<file path="src/rtl/gif_pkg.sv">
// Shared types, widths and bank-address helpers for the GIF ping-pong frame sequencer.
package gif_pkg;

    localparam int unsigned WADDR_W = 8;
    localparam int unsigned RADDR_W = 10;
    localparam int unsigned WORD_W  = 128;
    localparam int unsigned PIX_W   = 8;
    localparam int unsigned WCNT_W  = WADDR_W - 1;
    localparam int unsigned PADDR_W = RADDR_W - 1;
    localparam int unsigned FCNT_W  = 16;
    localparam int unsigned DLY_W   = 8;

    typedef enum logic [0:0] {
        LOAD = 1'b0,
        HOLD = 1'b1
    } state_t;

    // The back bank is always the one not being displayed.
    function automatic logic [WADDR_W-1:0] wr_addr(input logic front,
                                                   input logic [WCNT_W-1:0] wcnt);
        return {~front, wcnt};
    endfunction

    function automatic logic [RADDR_W-1:0] rd_addr(input logic front,
                                                   input logic [PADDR_W-1:0] pix_addr);
        return {front, pix_addr};
    endfunction

endpackage

</file>
<file path="src/rtl/gif_delay_cnt.sv">
// Counts display ticks since the last swap and decodes when the next frame is due.
module gif_delay_cnt
    import gif_pkg::*;
#(
    parameter int unsigned FRAME_DELAY = 6
) (
    input  logic i_clk,
    input  logic i_reset,
    input  logic i_frame_tick,
    input  logic i_clear,
    input  logic i_full,
    output logic o_due,
    output logic o_underrun_evt
);

    localparam int unsigned CMP_W = DLY_W + 1;

    logic [DLY_W-1:0] r_dly_cnt;
    logic             r_first;
    logic             w_elapsed;

    assign w_elapsed = (CMP_W'(r_dly_cnt) + CMP_W'(1)) >= CMP_W'(FRAME_DELAY);

    // Counter saturates at FRAME_DELAY-1 so a late frame swaps on the first tick after it fills.
    always_ff @(posedge i_clk) begin
        if (i_reset) begin
            r_dly_cnt <= '0;
            r_first   <= 1'b1;
        end else if (i_clear) begin
            r_dly_cnt <= '0;
            r_first   <= 1'b0;
        end else if (i_frame_tick) begin
            r_dly_cnt <= w_elapsed ? DLY_W'(FRAME_DELAY - 1) : r_dly_cnt + DLY_W'(1);
        end
    end

    assign o_due          = r_first | w_elapsed;
    assign o_underrun_evt = i_frame_tick & ~i_full & ~r_first & w_elapsed;

endmodule

</file>
<file path="src/rtl/gif_frame_ctrl.sv">
// Ping-pong frame sequencer: loads the back bank of img_ram and swaps banks on a due frame tick.
module gif_frame_ctrl
    import gif_pkg::*;
#(
    parameter int unsigned FRAME_DELAY    = 6,
    parameter int unsigned WORDS_PER_BANK = 128
) (
    input  logic               i_clk,
    input  logic               i_reset,
    input  logic               i_in_valid,
    input  logic [WORD_W-1:0]  i_in_data,
    output logic               o_in_ready,
    input  logic               i_frame_tick,
    input  logic               i_pix_req,
    input  logic [PADDR_W-1:0] i_pix_addr,
    output logic [PIX_W-1:0]   o_pix_data,
    output logic               o_pix_valid,
    output logic [WORD_W-1:0]  o_dw,
    output logic [WADDR_W-1:0] o_addr_w,
    output logic               o_write,
    output logic               o_read,
    output logic [RADDR_W-1:0] o_addr_r,
    input  logic [PIX_W-1:0]   i_dr,
    output logic               o_front_bank,
    output logic [FCNT_W-1:0]  o_frame_count,
    output logic               o_underrun
);

    state_t              r_state;
    state_t              w_next_state;
    logic [WCNT_W-1:0]   r_wcnt;
    logic                r_front_bank;
    logic [FCNT_W-1:0]   r_frame_count;
    logic                r_underrun;
    logic                r_pix_valid;
    logic                w_in_ready;
    logic                w_accept;
    logic                w_last;
    logic                w_full;
    logic                w_due;
    logic                w_underrun_evt;
    logic                w_swap;

    assign w_full   = (r_state == HOLD);
    assign w_accept = i_in_valid & w_in_ready;
    assign w_last   = (r_wcnt == WCNT_W'(WORDS_PER_BANK - 1));
    assign w_swap   = i_frame_tick & w_full & w_due;

    gif_delay_cnt #(
        .FRAME_DELAY (FRAME_DELAY)
    ) u_delay (
        .i_clk          (i_clk),
        .i_reset        (i_reset),
        .i_frame_tick   (i_frame_tick),
        .i_clear        (w_swap),
        .i_full         (w_full),
        .o_due          (w_due),
        .o_underrun_evt (w_underrun_evt)
    );

    always_ff @(posedge i_clk) begin
        if (i_reset) begin
            r_state <= LOAD;
        end else begin
            r_state <= w_next_state;
        end
    end

    always_comb begin
        w_next_state = r_state;
        case (r_state)
            LOAD: if (w_accept && w_last) w_next_state = HOLD;
            HOLD: if (w_swap)             w_next_state = LOAD;
            default:                      w_next_state = LOAD;
        endcase
    end

    always_comb begin
        w_in_ready = 1'b0;
        case (r_state)
            LOAD:    w_in_ready = 1'b1;
            HOLD:    w_in_ready = 1'b0;
            default: w_in_ready = 1'b0;
        endcase
    end

    // Word counter, bank pointer, swap count, sticky underrun and read-valid pipe.
    always_ff @(posedge i_clk) begin
        if (i_reset) begin
            r_wcnt        <= '0;
            r_front_bank  <= 1'b0;
            r_frame_count <= '0;
            r_underrun    <= 1'b0;
            r_pix_valid   <= 1'b0;
        end else begin
            if (w_swap) begin
                r_wcnt        <= '0;
                r_front_bank  <= ~r_front_bank;
                r_frame_count <= r_frame_count + FCNT_W'(1);
            end else if (w_accept) begin
                r_wcnt <= r_wcnt + WCNT_W'(1);
            end
            if (w_underrun_evt) begin
                r_underrun <= 1'b1;
            end
            r_pix_valid <= i_pix_req;
        end
    end

    assign o_in_ready    = w_in_ready;
    assign o_write       = w_accept;
    assign o_dw          = i_in_data;
    assign o_addr_w      = wr_addr(r_front_bank, r_wcnt);
    assign o_read        = i_pix_req;
    assign o_addr_r      = rd_addr(r_front_bank, i_pix_addr);
    assign o_pix_data    = i_dr;
    assign o_pix_valid   = r_pix_valid;
    assign o_front_bank  = r_front_bank;
    assign o_frame_count = r_frame_count;
    assign o_underrun    = r_underrun;

endmodule

</file>
<file path="config.mk">
export PLATFORM = ihp-sg13g2
export DESIGN_NAME = gif_frame_ctrl
export DESIGN_NICKNAME = d
export VERILOG_FILES = /design/src/rtl/gif_pkg.sv /design/src/rtl/gif_delay_cnt.sv /design/src/rtl/gif_frame_ctrl.sv
export SDC_FILE = /design/constraint.sdc
export NUM_CORES = 1
export LEC_CHECK = 0
export BUFFER_PORTS_ARGS = -buffer_cell sg13g2_buf_2
export CORE_MARGIN = 20
export CORE_UTILIZATION = 37
export CTS_BUF_LIST = sg13g2_buf_8
export CTS_CLUSTER_DIAMETER = 80
export CTS_CLUSTER_SIZE = 7
export DETAILED_ROUTE_END_ITERATION = 10
export HOLD_SLACK_MARGIN = 0.03
export PLACE_DENSITY_LB_ADDON = 0.15
export SETUP_SLACK_MARGIN = 0.2
export SLEW_MARGIN = 30
export SYNTH_ARGS = -nofsm -noshare
export SYNTH_HDL_FRONTEND = slang
export SYNTH_HIERARCHICAL = 1
export SYNTH_SLANG_ARGS = --single-unit
export TNS_END_PERCENT = 10
</file>
<file path="constraint.sdc">
create_clock -name i_clk -period 2.4 [get_ports i_clk]
set_input_delay 0.36 -clock i_clk [delete_from_list [all_inputs] [get_ports i_clk]]
set_output_delay 0.36 -clock i_clk [all_outputs]
set_load 0.1 [all_outputs]
</file>
==> results of run 1 <==
[cell type report]
type	count	area (sq um)	area share [%]
flip-flops and latches	31	1520	43.8
multi-input cells	106	1110	32.1
repair buffers	39	347	10.0
tie cells	31	225	6.49
clock buffers	9	212	6.13
inverters	8	43.5	1.26
clock inverters	1	5.44	0.157
[Yosys cell counts, drive strengths merged]
| library cell | instances |
|---|---|
| a21o | 1 |
| a21oi | 3 |
| a221oi | 1 |
| a22oi | 1 |
| and2 | 1 |
| and3 | 1 |
| and4 | 2 |
| buf | 151 |
| dfrbpq | 31 |
| inv | 8 |
| mux2 | 3 |
| nand2 | 7 |
| nand2b | 2 |
| nand3 | 7 |
| nand4 | 6 |
| nor2 | 29 |
| nor2b | 7 |
| nor3 | 5 |
| nor4 | 5 |
| o21ai | 3 |
| or3 | 3 |
| tiehi | 2 |
| xnor2 | 11 |
| xor2 | 8 |
[state kept, by name, indices dropped and copies added (netlist names)]
name               cells
u_delay/r_first        1
o_front_bank           1
r_wcnt                 7
u_delay/r_dly_cnt      3
o_frame_count         16
o_underrun             1
o_pix_valid            1
r_state                1
[worst min-delay path, cell delays in order (launching register included)]
cell	delay (ns)
dfrbpq_1	0.17
nor2_1	0.06
nor2_1	0.03
[through the flow]
step / total power (uW) / instance area, sq um / instances / utilization (%)
finish: 1180 / 3470 / 225 / 35.0
global placement: 768 / 3250 / 215 / 32.8
CTS: 1200 / 3470 / 225 / 35.0
floorplan: 1230 / 4000 / 327 / -
detailed placement: 768 / 3250 / 215 / 32.8
global route: 1220 / 3470 / 225 / 35.0
[cell families (layout without fill, tap and decap cells)]
logic type	after synthesis	after routing
AOI/OAI and AO/OA	9	9
xor gates and xnor gates	19	19
buffers and inverters	159	57
DFF	31	31
muxes	3	3
other	2	31
and+or+nand+nor	75	75
[per-layer routing]
layer,vias up,track usage [%]
Metal1,651,-
Metal2,568,9.54
Metal3,48,6.46
Metal4,0,0.570
Metal5,-,0
[power groups by stage]
stage               logic, uW  registers (uW)  clock network [uW]
global placement         51.6             717                   0
CTS                      51.6             711                 433
detailed placement       51.5             717                   0
finish                   51.0             711                 420
global route             56.6             712                 451
floorplan                 496             730                   0
[worst min path at each step]
stage                         startpoint              endpoint  slack [ns]  cells past startpoint
global placement              o_underrun            o_underrun        0.29                      2
global route                  o_underrun            o_underrun        0.33                      2
CTS                           o_underrun            o_underrun        0.30                      2
finish                        o_underrun            o_underrun        0.30                      2
detailed placement            o_underrun            o_underrun        0.29                      2
floorplan           u_delay/r_dly_cnt[2]  u_delay/r_dly_cnt[2]        0.29                      2
==> flow_summary.toml, run 1 <==
[critical_path]
critPathMaxFanout = 8
crit_type = "flip-flop to flip-flop"
endpoint = "o_frame_count[12]"
rr_worst_depth = 6
r2r_end = "o_frame_count[12]"
worstPathRequired_ns = 2.45
r2r-start = "u_delay/r_dly_cnt[1]"
ff2ff_setup_slack_ns = 1.01
arrival_ns = 1.44
path_buf_inv = 0
path_cells = "o21ai_1 -> nand2b_1 -> nand3_1 -> or3_1 -> nor3_2 -> mux2_1"
cp.depth = 6
cp-end-kind = "flip-flop"
critPathTopFamily = "simple AND/OR/NAND/NOR gates"
startpoint = "u_delay/r_dly_cnt[1]"
slowest_stage = "or3_1"
slowest_delay_ns = 0.30
crit_path_start_kind = "flip-flop"

[placed_design]
hpwl_mm = 4.53
globalplace.congestion = 0.499
dp_slack_ns = 0.939
port_buffers = 35

[synth]
synthCells = 298
synth_compound_area_share_pct = 2.44
synth.cell_area_sq_um = 3790
yosys.area_share.simple_pct = 18.2
synth-seq-cells = 31
synth.distinct_cells = 27
synth_area_leaders = "dfrbpq_1 (40%), buf_1 (29%), nor2_1 (5.5%)"
yosysTopAreaCellShare_pct = 40.0
synth_mux_area_share_pct = 1.43
synthXorXnorAreaFrac_pct = 7.27
synth_comb_area_leader = "buffers and inverters"
ys.warnings.count = 4
synth_top_area_cell = "dfrbpq_1"
syn_area_per_cell_sq_um = 12.7
ys_seq_area_share_pct = 40.0

[clock_network]
cts_buffers = 9
clk_pin_slew_ns = 0.03
h-tree-depth = 3
postCtsSetupBuffers = 0
clock_latency_ns = 0.17
clock_sinks = 31
clk_path_buf_depth = 2
cts-hold-fix-buffers = 0
cts_tree = "built"
ctsResizeCount = 0
cts_root_buffer = "buf_8"

[finish]
drive_gt1_share_pct = 21.3
mostFrequentLayoutCells = "buf_2 (35), dfrbpq_1 (31), tiehi (31)"
fin_nets = 376
final_common_cell = "buf_2"
area_growth_pct = -8.66
nFillCells = 661
num_antenna_cells = 0

[floorplanning]
die_h_microns = 141
rows = 26
pin_count = 326
core_sq_um = 9910
design.die.area_sq_um = 20000
die_w_microns = 141
taps = 0
start_util_pct = 38.3

[pwr]
powerDensity_nw_per_um2 = 341
peakVddDrop_mv = 3.06
comb_power_share_pct = 4.3
p_sw_share_pct = 15.9
seqPwrFrac_pct = 60.2
p_clk_share_pct = 35.5
power_switching_uw = 188
p_leak_uw = 0.413
internal_power_uw = 994

[routing]
wirelength_mm = 5.80
first_pass_iters = 4
drt-metal2-wl_mm = 2.98
dr.max_layer_used = "Metal4"
routed_via_density = 5.63
antenna_left = 0
metal4_length_microns = 115
wl_metal3_mm = 2.70
wl_per_cell_microns = 25.8
via_count = 1267
remaining_drc_errors = 0
drt_iter0_markers = 47

[run_status]
status = "finished, final reports clean"

[global_route]
antenna_found_initial = 0
grt-ovfl-total = 0
grt_pass1_vias = 1372
grt_first_pass_wirelength_mm = 8.67
grt_start_max_net_pins = 9
grt_usage_pct = 4.03

[sta]
finalMaxSlewViolations = 0
hold_viol_final = 0
setup_viol = 0
drv_fanout = 0
setup_tns_ns = 0
clock.fmax_mhz = 722
setup_ws_ns = 1.01
holdWs_ns = 0.298
rsz0062_at_grt = "no"
finalCritPeriodShare_pct = 57.7
worstMarginPinSlew_ns = 0.428
fin_crit_ns = 1.39
finClkSkew_ns = 0.00231
relSlewSlack_pct = 82.9

[min_path]
hold_path.class = "flip-flop to flip-flop"

[run]
max_cap_violations = 0
No activity file was read; power rests on OpenSTA's default activity.
==> run 2: changes to the inputs <==
Settings changed: CORE_UTILIZATION 37 to 34.
Clock period 2.4 ns to 1.4 ns, I/O delays scaled along.
==> run 2 against run 1 <==
Cell count increased by 3.6%; first-iteration DRC count decreased by 40%; total power increased by 72%; sequential share of layout area decreased by 1.1 points; fmax increased by 18%; critical endpoint unchanged; routed wire length increased by 7.5%; worst setup slack got worse by 0.78 ns; sequential power increased by 72%; register-to-register slack got worse by 0.78 ns; global-route usage about the same.
==> flow_summary.toml, run 2 (same netlist as run 1, synthesis figures left out) <==
[critical_path]
rr_worst_depth = 6
crit_path_start_kind = "flip-flop"
worstPathRequired_ns = 1.45
crit_type = "flip-flop to flip-flop"
cp-end-kind = "flip-flop"
arrival_ns = 1.22
r2r-start = "u_delay/r_dly_cnt[1]"
ff2ff_setup_slack_ns = 0.23
r2r_end = "o_frame_count[12]"
critPathMaxFanout = 6

[sta]
clock.fmax_mhz = 855
finalMaxSlewViolations = 0
fin_crit_ns = 1.17
rsz0062_at_grt = "yes"
setup_tns_ns = 0
hold_viol_final = 0
drv_fanout = 0
setup_viol = 0
relSlewSlack_pct = 91.0
worstMarginPinSlew_ns = 0.225
finClkSkew_ns = 0.00479
finalCritPeriodShare_pct = 83.5
holdWs_ns = 0.197

[global_route]
grt-ovfl-total = 0
grt_start_max_net_pins = 9
grt_pass1_vias = 1456
grt_usage_pct = 4.00
grt_first_pass_wirelength_mm = 9.30
antenna_found_initial = 0

[finish]
mostFrequentLayoutCells = "buf_2 (37), tiehi (31), nor2_1 (29)"
nFillCells = 717
multiInputGateArea_sq_um = 1150
final_common_cell = "buf_2"
num_antenna_cells = 0
final_cells = 233
regArea_sq_um = 1520
drive_gt1_share_pct = 25.3
largest_reg_flops = 16
area_growth_pct = -5.88
fin_nets = 384

[routing]
drt-metal2-wl_mm = 3.07
wl_per_cell_microns = 26.8
via_count = 1355
routed_via_density = 5.82
metal4_length_microns = 286
drt_iter0_markers = 28
antenna_left = 0
wirelength_mm = 6.23
wl_metal3_mm = 2.88
remaining_drc_errors = 0
first_pass_iters = 4

[clock_network]
clock_sinks = 31
clock_latency_ns = 0.17
cts_buffers = 9
cts-hold-fix-buffers = 0
cts_root_buffer = "buf_8"
clk_path_buf_depth = 2
clk_pin_slew_ns = 0.02
cts_tree = "built"
h-tree-depth = 3

[floorplanning]
die_w_microns = 146
taps = 0
design.die.area_sq_um = 21200
pin_count = 326
rows = 27
die_h_microns = 146
start_util_pct = 35.4
core_sq_um = 10700

[run]
max_cap_violations = 0

[placed_design]
port_buffers = 35
hpwl_mm = 4.85
placed_cells = 220
globalplace.congestion = 0.507

[min_path]
hp-start = "i_pix_req"
hold_path.class = "primary input to flip-flop"
hold_end = "o_pix_valid"
hold_depth = 2

[pwr]
powerDensity_nw_per_um2 = 571
p_leak_uw = 0.460
peakVddDrop_mv = 7.80

[run_status]
status = "finished, final reports clean"
-- run 2: changes by cell type in the layout (fill, tap and decap cells not counted), moves of 2 or more --
cell	previous run	this run
buf_1	4	10
dfrbpq_1	31	28
dfrbpq_2	0	3
buf_2	35	37
nor4_1	3	1
nor4_2	2	4
-- run 2: report_power, final --
group | internal (uW) | switching [uW] | total [uW]
registers | 1210 | 7.99 | 1220
clock network | 472 | 254 | 727
logic | 23.3 | 68.5 | 91.8
-- run 2: repair_timing --
action,4_1_cts,5_1_grt
endpoints found under the setup margin,3,24
pin swaps,1,5
endpoints found under the hold margin,0,0
setup buffers,0,3
gates resized for setup,1,8
-- run 2: worst max-delay path: stages, from the launching register on --
cell,delay (ns)
dfrbpq_2,0.20
o21ai_1,0.10
nand2b_1,0.09
nand3_1,0.13
or3_2,0.25
nor3_2,0.11
mux2_1,0.17
-- run 2: final cells by class --
| class | count | area share, % |
|---|---|---|
| Sequential cell | 31 | 42.7 |
| Multi-Input combinational cell | 106 | 32.3 |
| Timing Repair Buffer | 47 | 11.4 |
| Tie cell | 31 | 6.30 |
| Clock buffer | 9 | 5.95 |
| Inverter | 8 | 1.22 |
| Clock inverter | 1 | 0.152 |
-- run 2: layer usage --
metal,track usage (%),up-vias,share of wire [%]
Metal2,8.74,623,49
Metal5,0,-,0
Metal4,1.04,0,4.6
Metal1,-,666,-
Metal3,6.58,66,46
-- run 2: worst max-delay path by stage --
| stage | from | end | cells past startpoint |
|---|---|---|---|
| global route | u_delay/r_dly_cnt[1] | o_frame_count[12] | 6 |
| finish | u_delay/r_dly_cnt[1] | o_frame_count[12] | 6 |
| global placement | u_delay/r_dly_cnt[0] | o_frame_count[10] | 6 |
| floorplan | o_frame_count[0] | o_frame_count[12] | 5 |
| detailed placement | u_delay/r_dly_cnt[0] | o_frame_count[10] | 6 |
| CTS | u_delay/r_dly_cnt[0] | o_frame_count[10] | 6 |
-- run 2: metrics by stage --
stage                     total power (uW)  utilization (%)  setup WS (ns)  area [sq um]
final                                 2040             33.3          0.230          3570
after global routing                  2100             33.3          0.143          3570
after CTS                             2060             32.8          0.180          3520
after detailed placement              1320             30.6          0.174          3290
after global placement                1320             30.6          0.199          3290
after floorplan                       2100                -         -0.172          4010
==> run 3: changes to the inputs <==
Settings changed: ABC_AREA from default to 1, CORE_UTILIZATION 34 to 33.
Clock period 1.4 ns to 1.1 ns, I/O delays scaled along.
==> run 3 against run 2 <==
The run now ends with setup timing unresolved; combinational power rose by 31%; sequential cell count did not move; fmax fell by 23%; core utilization rose by 4.9 points; routed wire length rose by 2.5%; die area fell by 1.3%; clock skew fell by 0.0017 ns; global-route usage rose by 0.29 points; critical path depth rose by 11; synthesized cell count rose by 3.0%; critical path type unchanged; critical endpoint is now r_state; largest cell class unchanged; largest power group unchanged.
==> flow_summary.toml, run 3 <==
[floorplanning]
die_h_microns = 145
core_sq_um = 10200
taps = 0
pin_count = 326
design.die.area_sq_um = 20900
die_w_microns = 145
start_util_pct = 35.3
rows = 26

[critical_path]
ff2ff_setup_slack_ns = -0.42
endpoint = "r_state"
crit_type = "flip-flop to flip-flop"
cp.depth = 17
critPathMaxFanout = 2
crit_path_start_kind = "flip-flop"
r2r_end = "r_state"
worstPathRequired_ns = 1.15
critPathTopFamily = "buffers and inverters"
startpoint = "u_delay/r_dly_cnt[1]"
path_cells = "o21ai_1 -> nand2_1 -> buf_1 -> buf_1 -> buf_1 -> buf_1 -> buf_1 -> buf_1 -> buf_1 -> buf_1 -> buf_1 -> buf_1 -> buf_1 -> buf_1 -> buf_1 -> a21o_1 -> a21oi_1"
slowest_delay_ns = 0.17
cp_common_cell = "buf_1"
path_buf_inv = 13
slowest_stage = "dfrbpq_1"
arrival_ns = 1.56
r2r-start = "u_delay/r_dly_cnt[1]"
cp-end-kind = "flip-flop"
rr_worst_depth = 17

[clock_network]
clk_pin_slew_ns = 0.03
cts_tree = "built"
clock_sinks = 31
cts_root_buffer = "buf_8"
clk_path_buf_depth = 2
h-tree-depth = 3
cts_buffers = 9
clock_latency_ns = 0.17

[synth]
synth_comb_area_leader = "buffers and inverters"
synthCells = 307
ys_top_cells_by_count = "buf_1 (149), dfrbpq_1 (31), nor2_1 (30)"
ys.warnings.count = 4
synth-seq-cells = 31
synthXorXnorAreaFrac_pct = 0
synth_compound_area_share_pct = 3.11
synth_most_common_cell = "buf_1"
synth_top_area_cell = "dfrbpq_1"
syn_area_per_cell_sq_um = 11.8
synth.cell_area_sq_um = 3610
yosys.area_share.simple_pct = 20.7
synth_area_leaders = "dfrbpq_1 (42%), buf_1 (30%), nor2_1 (6.0%)"
yosysTopAreaCellShare_pct = 42.0
synth.distinct_cells = 19
ys_seq_area_share_pct = 42.0
synth_mux_area_share_pct = 0
ys.flop_type = "dfrbpq_1"

[global_route]
grt_pass1_vias = 1549
grt_busiest_layer = "Metal2"
grt_start_max_net_pins = 9
grt-ovfl-total = 0
grt_first_pass_wirelength_mm = 9.69
grtUsagemetal4_pct = 0.371
antenna_found_initial = 0
grt.metal3_usage_pct = 7.56
metal2_usage_pct = 9.45
grt_usage_pct = 4.29

[routing]
antenna_left = 0
routed_via_density = 4.85
via_count = 1437
wl_per_cell_microns = 21.6
remaining_drc_errors = 0
wirelength_mm = 6.39
wl_metal3_mm = 3.01
first_pass_iters = 4
drt_iter0_markers = 90
drt-metal2-wl_mm = 3.29
metal4_length_microns = 86

[run_status]
status = "complete, but fails checks"
failed_checks = "setup timing"

[pwr]
peakVddDrop_mv = 4.61
powerDensity_nw_per_um2 = 673
p_leak_uw = 0.408

[placed_design]
hpwl_mm = 4.92
port_buffers = 35
dp_slack_ns = -0.385
place_area_sq_um = 3410
globalplace.congestion = 0.490

[sta]
finalMaxSlewViolations = 0
setup_ws_ns = -0.416
setup_tns_ns = -2.76
worstMarginPinSlew_ns = 0.221
holdWs_ns = 0.150
hold_viol_final = 0
drv_fanout = 0
finalCritPeriodShare_pct = 138
clock.fmax_mhz = 660
relSlewSlack_pct = 91.2
fin_crit_ns = 1.52
setup_viol = 12
finClkSkew_ns = 0.00307
rsz0062_at_grt = "yes"

[finish]
fin_nets = 441
num_antenna_cells = 0
utilization_pct = 38.2
drive_gt1_share_pct = 33.4
regArea_sq_um = 1530
nFillCells = 684
design_area_sq_um = 3910
mostFrequentLayoutCells = "buf_1 (46), buf_2 (44), tiehi (31)"
multiInputGateArea_sq_um = 942
area_growth_pct = 8.23
final_common_cell = "buf_1"
largest_reg_flops = 16

[run]
max_cap_violations = 0

[min_path]
hold_path.class = "primary input to flip-flop"
[run 3: cells by family after synthesis]
logic type	Yosys count
AND/OR/NAND/NOR	88
buffers and inverters	174
flip-flops	31
other	2
AO/OA/AOI/OAI	12
[run 3: layout make-up]
cell class | count | share of cell area, %
multi-input cells | 100 | 24.1
inverters | 25 | 4.36
clock inverters | 7 | 0.974
repair buffers | 93 | 20.3
tie cells | 31 | 5.75
clock buffers | 9 | 5.43
flip-flops and latches | 31 | 39.1
[run 3: power by group]
| group | internal, uW | total, uW | switching, uW |
|---|---|---|---|
| sequential | 1540 | 1540 | 4.83 |
| clock | 618 | 969 | 350 |
| combinational | 32.0 | 120 | 88.0 |
[run 3: worst min-delay path by stage]
stage / slack [ns] / to / from / cells past startpoint
global route: 0.14 / o_pix_valid / i_pix_req / 2
CTS: 0.14 / o_pix_valid / i_pix_req / 2
finish: 0.15 / o_pix_valid / i_pix_req / 2
floorplan: 0.26 / o_pix_valid / i_pix_req / 1
detailed placement: 0.30 / o_underrun / o_underrun / 2
global placement: 0.30 / o_underrun / o_underrun / 2
[run 3: per-stage QoR]
step / power [uW] / cells
6_report: 2630 / 296
2_1_floorplan: 2660 / 336
4_1_cts: 2660 / 295
5_1_grt: 2720 / 296
3_5_place_dp: 1670 / 263
3_3_place_gp: 1670 / 263
[run 3: per-layer routing]
| metal | vias up | share of wire, % |
|---|---|---|
| Metal5 | - | 0 |
| Metal4 | 0 | 1.3 |
| Metal3 | 36 | 47 |
| Metal2 | 632 | 52 |
| Metal1 | 769 | - |
[run 3: timing repair]
item	CTS	global route
setup endpoints to repair	31	31
endpoints found under the hold margin	0	0
setup buffers	16	1
resized for setup	17	14
pin swaps	8	8
hold buffers	0	0
